## src/rtl/mseq_ctrl.sv

```systemverilog
// mseq_ctrl: run controller around the combinational mfun m-sequence step.
// It latches seed, poly and len, steps the state once per cycle and streams the
// feedback bits. The bits are also collected into seq, and period records the
// first return of the state to the seed.

// mfun: one Fibonacci-style shift step. The feedback bit is the parity of the
// state bits selected by type_f. It is shifted in at the LSB and is also the
// generated bit.
module mfun #(
  parameter int W = 5
) (
  input  logic [W-1:0] fase,
  input  logic [W-1:0] type_f,
  output logic [W-1:0] fase_new,
  output logic         sum
);
  assign sum      = ^(fase & type_f);
  assign fase_new = {fase[W-2:0], sum};
endmodule

module mseq_ctrl #(
  parameter int W      = 5,
  parameter int MAXLEN = 31,
  parameter int CW     = 5
) (
  input  logic              clk,
  input  logic              rst,
  input  logic              start,
  input  logic              stop,
  input  logic [W-1:0]      seed,
  input  logic [W-1:0]      poly,
  input  logic [CW-1:0]     len,
  output logic              busy,
  output logic              done,
  output logic              err,
  output logic              bit_out,
  output logic              bit_valid,
  output logic [MAXLEN-1:0] seq,
  output logic [CW-1:0]     period
);
  localparam logic [CW-1:0] LEN_MAX = CW'(MAXLEN);

  typedef enum logic [1:0] {IDLE, RUN, DONE} state_t;

  state_t        state;
  logic [W-1:0]  fase_r, poly_r, seed_r;
  logic [CW-1:0] len_r, cnt, cnt_inc, len_c;
  logic [W-1:0]  fase_new;
  logic          sum;

  mfun #(.W(W)) u_mfun (
    .fase    (fase_r),
    .type_f  (poly_r),
    .fase_new(fase_new),
    .sum     (sum)
  );

  assign cnt_inc = cnt + 1'b1;

  // A len of 0, or any len beyond the longest sequence, means a full-length run.
  always_comb begin
    len_c = len;
    if (len == '0 || int'(len) > MAXLEN) len_c = LEN_MAX;
  end

  // Run FSM. All outputs are registered here.
  // The DONE cycle ignores start, so it is the one dead cycle between runs.
  always_ff @(posedge clk or posedge rst) begin
    if (rst) begin
      state     <= IDLE;
      busy      <= 1'b0;
      done      <= 1'b0;
      err       <= 1'b0;
      bit_out   <= 1'b0;
      bit_valid <= 1'b0;
      seq       <= '0;
      period    <= '0;
      cnt       <= '0;
      fase_r    <= '0;
      poly_r    <= '0;
      seed_r    <= '0;
      len_r     <= '0;
    end else begin
      case (state)
        IDLE: begin
          done      <= 1'b0;
          bit_valid <= 1'b0;
          if (start) begin
            if (seed != '0) begin
              fase_r <= seed;
              seed_r <= seed;
              poly_r <= poly;
              len_r  <= len_c;
              cnt    <= '0;
              seq    <= '0;
              period <= '0;
              err    <= 1'b0;
              busy   <= 1'b1;
              state  <= RUN;
            end else begin
              // The all-zero state would lock mfun up, so the start is refused.
              err  <= 1'b1;
              done <= 1'b1;
            end
          end
        end
        RUN: begin
          if (stop) begin
            // Abort: the partial seq, period and cnt are kept, and done is not pulsed.
            busy      <= 1'b0;
            bit_valid <= 1'b0;
            state     <= IDLE;
          end else begin
            fase_r    <= fase_new;
            bit_out   <= sum;
            bit_valid <= 1'b1;
            seq       <= {seq[MAXLEN-2:0], sum};
            cnt       <= cnt_inc;
            if (fase_new == seed_r && period == '0) period <= cnt_inc;
            if (cnt_inc == len_r) begin
              busy  <= 1'b0;
              done  <= 1'b1;
              state <= DONE;
            end
          end
        end
        DONE: begin
          done      <= 1'b0;
          bit_valid <= 1'b0;
          state     <= IDLE;
        end
        default: begin
          busy      <= 1'b0;
          done      <= 1'b0;
          bit_valid <= 1'b0;
          state     <= IDLE;
        end
      endcase
    end
  end
endmodule

```

## config.mk

```make
export PLATFORM = ihp-sg13g2
export DESIGN_NAME = mseq_ctrl
export DESIGN_NICKNAME = d
export VERILOG_FILES = /design/src/rtl/mseq_ctrl.sv
export SDC_FILE = /design/constraint.sdc
export NUM_CORES = 1
export LEC_CHECK = 0
export BUFFER_PORTS_ARGS = -buffer_cell sg13g2_buf_2
export CAP_MARGIN = 20
export CORE_AREA = 18 18 125 128
export CTS_BUF_LIST = sg13g2_buf_16
export CTS_CLUSTER_SIZE = 8
export DETAILED_ROUTE_END_ITERATION = 12
export DIE_AREA = 0 0 143 146
export PLACE_DENSITY = 0.73
export SLEW_MARGIN = 15
export SYNTH_ARGS = -nofsm -noshare
export SYNTH_HDL_FRONTEND = slang
export SYNTH_SLANG_ARGS = --single-unit
```

## constraint.sdc

```tcl
create_clock -name clk -period 1.7 [get_ports clk]
set_input_delay 0.17 -clock clk [delete_from_list [all_inputs] [get_ports clk]]
set_output_delay 0.17 -clock clk [all_outputs]
set_load 0.005 [all_outputs]
```

* Yosys cells after proc, flatten, opt, wreduce, memory -nomap -nowiden
Index checks and enable logic that the tools add are counted.
** Word-level totals
- Flip-flop bits (word level) :: 68
- Bits of input ports :: 19
- Word-level logic and storage cells :: 75
** Cells by class
- Add/subtract/negate cells :: 1
- Equality and inequality tests :: 10
- Muxes and demuxes :: 33
- Bitwise gates (word level) :: 3
- Reduce and logical (&&, ||, !) cells :: 15
** Operator list (number)
- $mux W31 :: 3
- $pmux W31 S2 :: 1
- $mux W5 :: 9
- $pmux W5 S2 :: 3
- $eq A5 B5 Y1 :: 2
- $logic_not A5 Y1 :: 2
- $mux W1 :: 10
- $ne A2 B2 Y1 const B :: 5
- $mux W2 :: 4
- $reduce_and A4 Y1 :: 2
- $reduce_and A2 Y1 :: 3
- $reduce_and A3 Y1 :: 2
- $add A5 B1 Y5 const B :: 1
- $and A5 B5 Y5 :: 1
- $reduce_and A5 Y1 :: 1
- $reduce_bool A5 Y1 :: 1
- $reduce_xor A5 Y1 :: 1
- $pmux W2 S2 :: 1
- $ne A3 B3 Y1 const B :: 1
- $pmux W1 S3 :: 1
- $eq A2 B1 Y1 const B :: 1
- $eq A2 B2 Y1 const B :: 1
- $logic_not A2 Y1 :: 1
- $not A1 Y1 :: 2
- 3 further kinds :: 3

* Logic depth before layout (Yosys ltp)
Gate-level depths: netlist of the first run.
- Word-level depth :: 7
- Gate-level depth with buffers :: 8
- Gate-level depth less buffers :: 6

* Hierarchy
Synthesis of the first run repeated with hierarchy kept, for this count alone.
** Second synthesis, totals
- Cells, all modules :: 270
- Area total of the unflattened synthesis :: 5646.3 um2
** By module, submodules not included
- mseq_ctrl :: times used 1, cells an instance 256, area an instance 5508.4 um2
- mfun :: times used 1, cells an instance 14, area an instance 137.9 um2

* Worst setup path after synthesis of the first run
Ideal clock, no wire load.
- Path kind :: flip-flop to flip-flop
- From :: register fase_r[1]
- To :: register period[0]
- Setup time :: 0.129 ns
- Data arrival time :: 0.929 ns
- Data required time :: 1.571 ns
- Slack :: 0.642 ns
- Cell stages (with the launch flop) :: 7
- Clock period less this slack :: 1.058 ns
- Cells stage by stage :: dfrbpq_1 nand2_2 xnor2_1 xnor2_1 and2_2 nor4_2 o21ai_1
** Between the ends
- Word-level cells in the longest chain between the ends :: 6
** RTL lines
- start: declaration :: line 46 : logic [W-1:0] fase_r, poly_r, seed_r;
- start signal: assignment :: line 114 : fase_r <= fase_new;
- $and A5 B5 Y5 :: line 17 : assign sum = ^(fase & type_f);
- $reduce_xor A5 Y1 :: line 17
- $eq A5 B5 Y1 * :: line 119 : if (fase_new == seed_r && period == '0) period <= cnt_inc;
- $logic_and A1 B1 Y1 * :: line 119
- $ne A2 B2 Y1 (no source line) *
- $reduce_and A5 Y1 (no source line) *
- end signal: assignment :: line 119
- end: declaration :: line 39 : output logic [CW-1:0] period
Mark *: on every way between the ends. The rest lies on a longest branch, timed or not.
A chain may end at the register's enable or synchronous reset.

* Worst setup path in the final report of the first run
- From :: register fase_r[1]
- To :: register period[1]
Same word-level chain as after synthesis.

==> impl_metrics.ini, run 1 <==
[run_status]
status = complete, but fails checks
violations = fanout limit

[sta]
hold_viol = 0
drv_fanout = 1
tightest_slew_ns = 0.291
max-slew-margin-rel_pct = 88.4
timing.hold.ws_ns = 0.156
finalClockSkew_ns = 0.00205
drv_slew = 0
setup_viol = 0
tns_ns = 0
fin_crit_sh_pct = 75.0
max_freq_mhz = 784
rsz0062_at_grt = no
fin_crit_ns = 1.27

[logic_synthesis]
synth_area_per_cell_um2 = 20.0
yosys.cell_types.count = 29
ys_ff_latch = 68
synth_top_cells_by_area = dfrbpq_1, a22oi_1, mux2_1
syn_area_um2 = 5530
ys_warn_count = 1
syn-num-nets = 296
yosysSeqAreaShare_pct = 60.3
netlist_instances = 277
yosys.area.top_type_share_pct = 60.3
yosys.area.top_type = dfrbpq_1

[setup_path]
cp.required_ns = 1.78
setup.worst_path.class = flop to flop
cp_slowest_cell = nor4_2
cp_common_cell = xnor2_1
cp_cell_sequence = nand2_2, xnor2_1, xnor2_1, nor4_1, nor4_2, o21ai_1
worstPathArrival_ns = 1.35
start_kind = flop
crit_buf_inv = 0
cp_slowest_stage_delay_ns = 0.28
endpoint_kind = flop
crit_path_max_fanout = 5
rrSetupSlack_ns = 0.43
critical-path-top-delay-family = simple AND/OR/NAND/NOR gates

[pwr]
powerDensity_nw_per_um2 = 772
ir_drop_mv = 8.82
power_leakage_nw = 321
power_mw = 5.36

[clocking]
postCtsSetupRepairBufs = 0
cts_buffers = 17
ctsHoldBuffers = 0
clk_pin_slew_ns = 0.02
cts-root-buf = buf_16
cts.path.max_buffers = 2
cts_resized = 0
clkLatencyLatePin_ns = 0.21
cts_tree = built
clkSinkCount = 68
htree_levels = 4

[drt]
wl_mm = 9.28
drtIter0Drc = 104
drc = 0
num_vias = 2166
drt_pre_antenna_iters = 4
ant_nets = 0
wire_per_inst_um = 24.2
avgViaCountPerCell = 5.66

[cells_and_area]
final_cells = 383
multi_input_area_um2 = 1770
layout_common_cells = dfrbpq_1, buf_2, inv_1
layout.nets = 392
final_util_pct = 61.6
seqCellArea_um2 = 3330
drive_above_1_share_pct = 23.8
final_common_cell = dfrbpq_1
fillers = 587
syn_to_final_growth_pct = 25.7
antennaDiodeCount = 0

[global_route]
grt_pass1_wl_mm = 14.8
grt_max_degree = 17
grt_pass1_vias = 2337
grt.total_usage_pct = 6.39
grt_antenna_before_repair = 0
overflow = 0

[floorplanning]
core_um2 = 11300
die_y_um = 146
die_area_um2 = 20900
initial_utilization_pct = 49.0
ioPinCount = 60
fp-row-count = 28
fp.dieW_um = 143
nWellTaps = 0

[min_path]
min_path_type = input port to flop

[placed_design]
hpwl_mm = 7.09
port_buffers = 59
placedCellCount = 354
routabilityCongestion = 0.492

[flow_run]
maxCapViolations = 0
cell usage after synthesis:
cell	instances
nand2b_1	6
nand3_1	2
buf_4	4
nand4_1	3
nor2_1	5
xnor2_1	12
dfrbpq_1	68
mux2_1	20
a21oi_1	5
a22oi_1	34
nor4_1	3
xor2_1	4
and3_1	1
and2_2	2
mux2_2	1
nor2b_2	1
a21o_1	2
nor3_1	11
o21ai_1	7
or2_1	2
and2_1	1
nor2b_1	4
nand3b_1	3
buf_8	5
buf_1	4
inv_1	40
nand2_2	2
nor4_2	2
nand2_1	23
path summary, 6_finish.rpt:
| check | cells after the start | end | from |
|---|---|---|---|
| worst max-delay path | 6 | period[1] | fase_r[1] |
| worst min register to register | 2 | len_r[4] | len_r[4] |
| worst max register to register | 6 | period[1] | fase_r[1] |
| min in group asynchronous | 2 | seq[29] | rst |
| worst min-delay path | 3 | len_r[2] | len[2] |
| max in group asynchronous | 4 | seq[23] | rst |
worst min-delay path, delay by kind of cell:
family          cells  cell delay, ns
buf+inv             1            0.06
simple gates        1            0.04
compound gates      1            0.04
flip-flops by register name, summed over array words and instances (netlist names), 2 cells and up:
signal,flops
period,5
state,2
seed_r,5
fase_r,5
cnt,5
seq,31
poly_r,5
len_r,5
through the flow:
step                      worst slack [ns]  cell area (um^2)
after floorplan                      0.134              5530
after global routing                 0.288              6950
after CTS                            0.408              6950
final                                0.425              6950
after detailed placement             0.381              6110
after global placement               0.409              6110
metal layers:
layer   global-route usage (%)  wire, um  vias to the layer above
Metal2                    16.9      5450                      958
Metal5                       0         0                        -
Metal4                       0        81                        0
Metal3                    9.36      3750                       18
Metal1                       -         -                     1190
area by class of cell:
type,instances,area share (%)
Timing Repair Buffer,90,11.3
Clock inverter,12,0.940
Sequential cell,68,47.9
Clock buffer,17,11.1
Inverter,40,3.13
Multi-Input combinational cell,156,25.5
report_power, final:
part	switching (mW)	internal, mW	total [mW]
combinational	0.349	0.355	0.703
sequential	0.143	2.49	2.63
clock	0.563	1.46	2.02
logic make-up (layout without fill, tap and decap cells):
family          after synthesis  after routing  synth area share (%)
xor+xnor                     16             16                  4.20
flops                        68             68                  60.3
buf+inv                      53            159                  7.65
mux                          21             21                  6.93
simple gates                 71             71                  11.9
compound gates               48             48                  9.10
No activity file was read; power rests on OpenSTA's default activity.
==> run 2: changes to the inputs <==
--- a/config.mk
+++ b/config.mk
@@ -12,7 +12,7 @@
 export CTS_CLUSTER_SIZE = 8
 export DETAILED_ROUTE_END_ITERATION = 12
 export DIE_AREA = 0 0 143 146
-export PLACE_DENSITY = 0.73
+export PLACE_DENSITY = 0.76
 export SLEW_MARGIN = 15
 export SYNTH_ARGS = -nofsm -noshare
 export SYNTH_HDL_FRONTEND = slang
==> constraint.sdc (replaced) <==
create_clock -name clk -period 1.1 [get_ports clk]
set_input_delay 0.11 -clock clk [delete_from_list [all_inputs] [get_ports clk]]
set_output_delay 0.11 -clock clk [all_outputs]
set_load 0.005 [all_outputs]
==> run 2 against run 1 <==
Compared with the run above: sequential power is 54% higher; the flow finishes with violations (fanout limit, setup timing); core utilization grew 4.6 points; total power increased by 63%.
==> impl_metrics.ini, run 2 (same netlist as run 1, synthesis figures left out) <==
[run_status]
status = complete, but fails checks
violations = fanout limit, setup timing

[cells_and_area]
layout_common_cells = buf_2, dfrbpq_1, inv_1
layout.nets = 431
drive_above_1_share_pct = 29.1
largest_reg_flops = 31
top_register = seq
fillers = 520
postLayoutCellArea_um2 = 7470
antennaDiodeCount = 0
final_common_cell = buf_2
syn_to_final_growth_pct = 35.1

[min_path]
min_delay_path_depth = 2
hp-start = poly[4]
min_path_type = input port to flop
min_to = poly_r[4]

[setup_path]
start_kind = flop
worstPathArrival_ns = 1.30
cp.required_ns = 1.17
rr_worst_depth = 8
endpoint_kind = flop
crit_path_max_fanout = 5
r2r-end = period[1]
rrSetupSlack_ns = -0.12
r2r_start = fase_r[1]
setup.worst_path.class = flop to flop

[drt]
drc = 0
wl_mm = 10.5
drt_pre_antenna_iters = 4
avgViaCountPerCell = 5.59
wire_per_inst_um = 24.9
num_vias = 2357
ant_nets = 0
drtIter0Drc = 190

[sta]
hold_viol = 0
tightest_slew_ns = 0.243
max-slew-margin-rel_pct = 90.3
max_freq_mhz = 819
worst_slack_ns = -0.121
setup_viol = 6
timing.hold.ws_ns = 0.0978
fin_crit_sh_pct = 111
tns_ns = -0.630
drv_slew = 0
drv_fanout = 1
rsz0062_at_grt = yes
finalClockSkew_ns = 0.00547
fin_crit_ns = 1.22

[pwr]
p_seq_share_pct = 46.3
netSwitchingPower_mw = 1.80
powerDensity_nw_per_um2 = 1170
combPwrFrac_pct = 17.7
pwr-share-clk_pct = 35.9
power_leakage_nw = 302
p_int_mw = 6.96
ir_drop_mv = 9.98
p_sw_share_pct = 20.6
power_mw = 8.76

[floorplanning]
fp-row-count = 28
nWellTaps = 0
fp.dieW_um = 143
die_y_um = 146
ioPinCount = 60
core_um2 = 11300
die_area_um2 = 20900
initial_utilization_pct = 49.0

[clocking]
clkLatencyLatePin_ns = 0.21
clk_pin_slew_ns = 0.02
htree_levels = 4
clkSinkCount = 68
cts-root-buf = buf_16
cts.path.max_buffers = 2
cts_tree = built
ctsHoldBuffers = 0
cts_buffers = 17

[placed_design]
routabilityCongestion = 0.489
port_buffers = 59
pre_cts_slack_ns = -0.145
dpl_cell_area_um2 = 6470
hpwl_mm = 7.60

[flow_run]
maxCapViolations = 0

[global_route]
grt_pass1_vias = 2528
grt_pass1_wl_mm = 16.2
grt_max_degree = 17
grt_antenna_before_repair = 0
grt.total_usage_pct = 7.01
overflow = 0
-- run 2: critical path: stages, from the launching register on --
cell and delay (ns):
dfrbpq_2 0.20, xnor2_1 0.10, nand4_1 0.15, buf_2 0.14, nor3_2 0.12, and2_2 0.14
nor4_2 0.04, buf_2 0.11, o21ai_1 0.09
-- run 2: repair_timing --
| action | 4_1_cts | 5_1_grt |
|---|---|---|
| endpoints found under the setup margin | 10 | 46 |
| gates resized for setup | 7 | 10 |
| endpoints found under the hold margin | 0 | 0 |
| pin swaps | 14 | 13 |
| setup buffers | 7 | 5 |
-- run 2: worst max-delay path by stage --
stage / from / to / slack, ns
2_1_floorplan: fase_r[1] / period[0] / 0.04
3_3_place_gp: fase_r[1] / period[0] / -0.11
3_5_place_dp: fase_r[1] / period[1] / -0.14
4_1_cts: fase_r[1] / period[1] / -0.09
5_1_grt: fase_r[3] / period[1] / -0.19
6_report: fase_r[1] / period[1] / -0.12
-- run 2: power by group through the flow --
| stage | Sequential [mW] | Combinational [mW] | Clock (mW) |
|---|---|---|---|
| after floorplan | 4.03 | 0.870 | 0 |
| after global placement | 4.05 | 1.31 | 0 |
| after detailed placement | 4.06 | 1.34 | 0 |
| after CTS | 4.04 | 1.50 | 3.18 |
| after global routing | 4.09 | 1.71 | 3.29 |
| final | 4.06 | 1.56 | 3.15 |
-- run 2: through the flow --
stage          std cells  utilization (%)
4_1_cts              419             65.7
6_report             422             66.2
2_1_floorplan        277                -
3_5_place_dp         383             57.4
5_1_grt              422             66.2
3_3_place_gp         383             57.4
-- run 2: area by class of cell --
cell class / instances / area [um^2] / share of cell area, %
inverters: 40 / 220 / 2.94
flip-flops and latches: 68 / 3350 / 44.8
repair buffers: 129 / 1230 / 16.5
clock inverters: 12 / 65.3 / 0.875
clock buffers: 17 / 771 / 10.3
multi-input cells: 156 / 1830 / 24.6
-- run 2: routing by layer --
metal   routed length [um]  global-route usage, %
Metal2                6300                   18.4
Metal3                4080                   10.4
Metal4                 139                      0
Metal5                   0                      0
==> run 3: changes to the inputs <==
--- a/config.mk
+++ b/config.mk
@@ -12,7 +12,7 @@
 export CTS_CLUSTER_SIZE = 8
 export DETAILED_ROUTE_END_ITERATION = 12
 export DIE_AREA = 0 0 143 146
-export PLACE_DENSITY = 0.76
+export PLACE_DENSITY = 0.73
 export SLEW_MARGIN = 15
 export SYNTH_ARGS = -nofsm -noshare
 export SYNTH_HDL_FRONTEND = slang
==> constraint.sdc (replaced) <==
create_clock -name clk -period 1.4 [get_ports clk]
set_input_delay 0.14 -clock clk [delete_from_list [all_inputs] [get_ports clk]]
set_output_delay 0.14 -clock clk [all_outputs]
set_load 0.005 [all_outputs]
==> run 3 against run 2 <==
Compared with the run above: the flow finishes with violations (fanout limit); clock power shrank 22%; flip-flop and latch count is the same; critical path depth shrank 2; worst hold slack gained 0.021 ns; critical path type unchanged.
==> impl_metrics.ini, run 3 (same netlist as run 1, synthesis figures left out) <==
[run_status]
status = complete, but fails checks
violations = fanout limit

[pwr]
powerDensity_nw_per_um2 = 931
power_leakage_nw = 320
netSwitchingPower_mw = 1.27
p_sw_share_pct = 19.5
p_seq_share_pct = 49.2
p_int_mw = 5.23
power_mw = 6.50
combPwrFrac_pct = 13.1
pwr-share-clk_pct = 37.7
ir_drop_mv = 9.04

[setup_path]
start_kind = flop
cp.required_ns = 1.49
crit_path_max_fanout = 5
setup.worst_path.class = flop to flop
cp_slowest_stage_delay_ns = 0.29
cp_slowest_cell = nor4_2
cp_common_cell = xnor2_1
r2r-end = period[1]
rrSetupSlack_ns = 0.16
worstPathArrival_ns = 1.33
worstSetupEndpoint = period[1]
rr_worst_depth = 6
crit_buf_inv = 0
cp_cell_sequence = nand2_2, xnor2_1, xnor2_1, nor4_1, nor4_2, o21ai_1
crit_start = fase_r[1]
worstSetupPathDepth = 6
r2r_start = fase_r[1]
critical-path-top-delay-family = simple AND/OR/NAND/NOR gates
endpoint_kind = flop

[global_route]
overflow = 0
grt_max_degree = 17
grt_pass1_vias = 2330
grt.total_usage_pct = 6.76
grt_pass1_wl_mm = 15.6
grt_antenna_before_repair = 0

[cells_and_area]
antennaDiodeCount = 0
fillers = 574
largest_reg_flops = 31
layout_common_cells = dfrbpq_1, buf_2, inv_1
layout.nets = 396
final_common_cell = dfrbpq_1
syn_to_final_growth_pct = 26.3
final_cells = 387
drive_above_1_share_pct = 23.3
top_register = seq

[clocking]
clkLatencyLatePin_ns = 0.22
postCtsSetupRepairBufs = 0
ctsHoldBuffers = 0
clk_pin_slew_ns = 0.02
htree_levels = 4
clkSinkCount = 68
cts_tree = built
cts.path.max_buffers = 2
cts_buffers = 17
cts-root-buf = buf_16
cts_resized = 0

[floorplanning]
die_area_um2 = 20900
die_y_um = 146
initial_utilization_pct = 49.0
fp.dieW_um = 143
ioPinCount = 60
nWellTaps = 0
core_um2 = 11300
fp-row-count = 28

[min_path]
min_path_type = input port to flop

[drt]
drtIter0Drc = 91
wl_mm = 9.60
wire_per_inst_um = 24.8
num_vias = 2209
dr_wl_metal4_um = 118
avgViaCountPerCell = 5.71
wl_metal3_mm = 3.79
ant_nets = 0
drc = 0
wirelength_metal2_mm = 5.69
drt_pre_antenna_iters = 4

[sta]
rsz0062_at_grt = no
drv_fanout = 1
hold_viol = 0
fin_crit_ns = 1.24
drv_slew = 0
worst_slack_ns = 0.160
tns_ns = 0
max_freq_mhz = 806
fin_crit_sh_pct = 88.6
setup_viol = 0
tightest_slew_ns = 0.281
max-slew-margin-rel_pct = 88.8
finalClockSkew_ns = 0.0145

[placed_design]
hpwl_mm = 7.46
placedCellCount = 358
pre_cts_slack_ns = 0.153
port_buffers = 59
routabilityCongestion = 0.487

[flow_run]
maxCapViolations = 0
## run 3: worst min-delay path by stage
stage / startpoint / to / slack (ns) / depth (start not counted)
after floorplan: len[0] / len_r[0] / 0.26 / 2
after global placement: len_r[2] / len_r[2] / 0.29 / 2
after detailed placement: period[2] / period[2] / 0.29 / 2
after CTS: poly[3] / poly_r[3] / 0.11 / 2
after global routing: poly[3] / poly_r[3] / 0.08 / 2
final: poly[3] / poly_r[3] / 0.12 / 2
## run 3: power groups by stage
stage	logic, mW	clock network (mW)	registers (mW)
after CTS	0.855	2.49	3.20
final	0.852	2.45	3.20
after global routing	0.954	2.57	3.23
after detailed placement	0.848	0	3.22
after global placement	0.831	0	3.21
after floorplan	0.683	0	3.17
## run 3: layout make-up
cell class / instances / area [um^2] / share of cell area, %
sequential: 68 / 3330 / 47.7
multi-input combinational: 156 / 1770 / 25.4
timing repair buffer: 94 / 818 / 11.7
clock buffer: 17 / 771 / 11.0
inverter: 40 / 220 / 3.15
clock inverter: 12 / 65.3 / 0.936
## run 3: per-layer routing
metal / global-route usage [%] / up-vias / part of all wire (%)
Metal5: 0 / - / 0
Metal3: 9.65 / 16 / 40
Metal1: - / 1205 / -
Metal2: 18.1 / 988 / 59
Metal4: 0.130 / 0 / 1.2
## run 3: through the flow
step / utilization (%) / cell area (um^2) / hold WS, ns
floorplan: - / 5530 / 0.257
global placement: 54.5 / 6140 / 0.288
detailed placement: 54.5 / 6140 / 0.291
CTS: 61.9 / 6980 / 0.107
global route: 61.9 / 6980 / 0.0771
finish: 61.9 / 6980 / 0.119
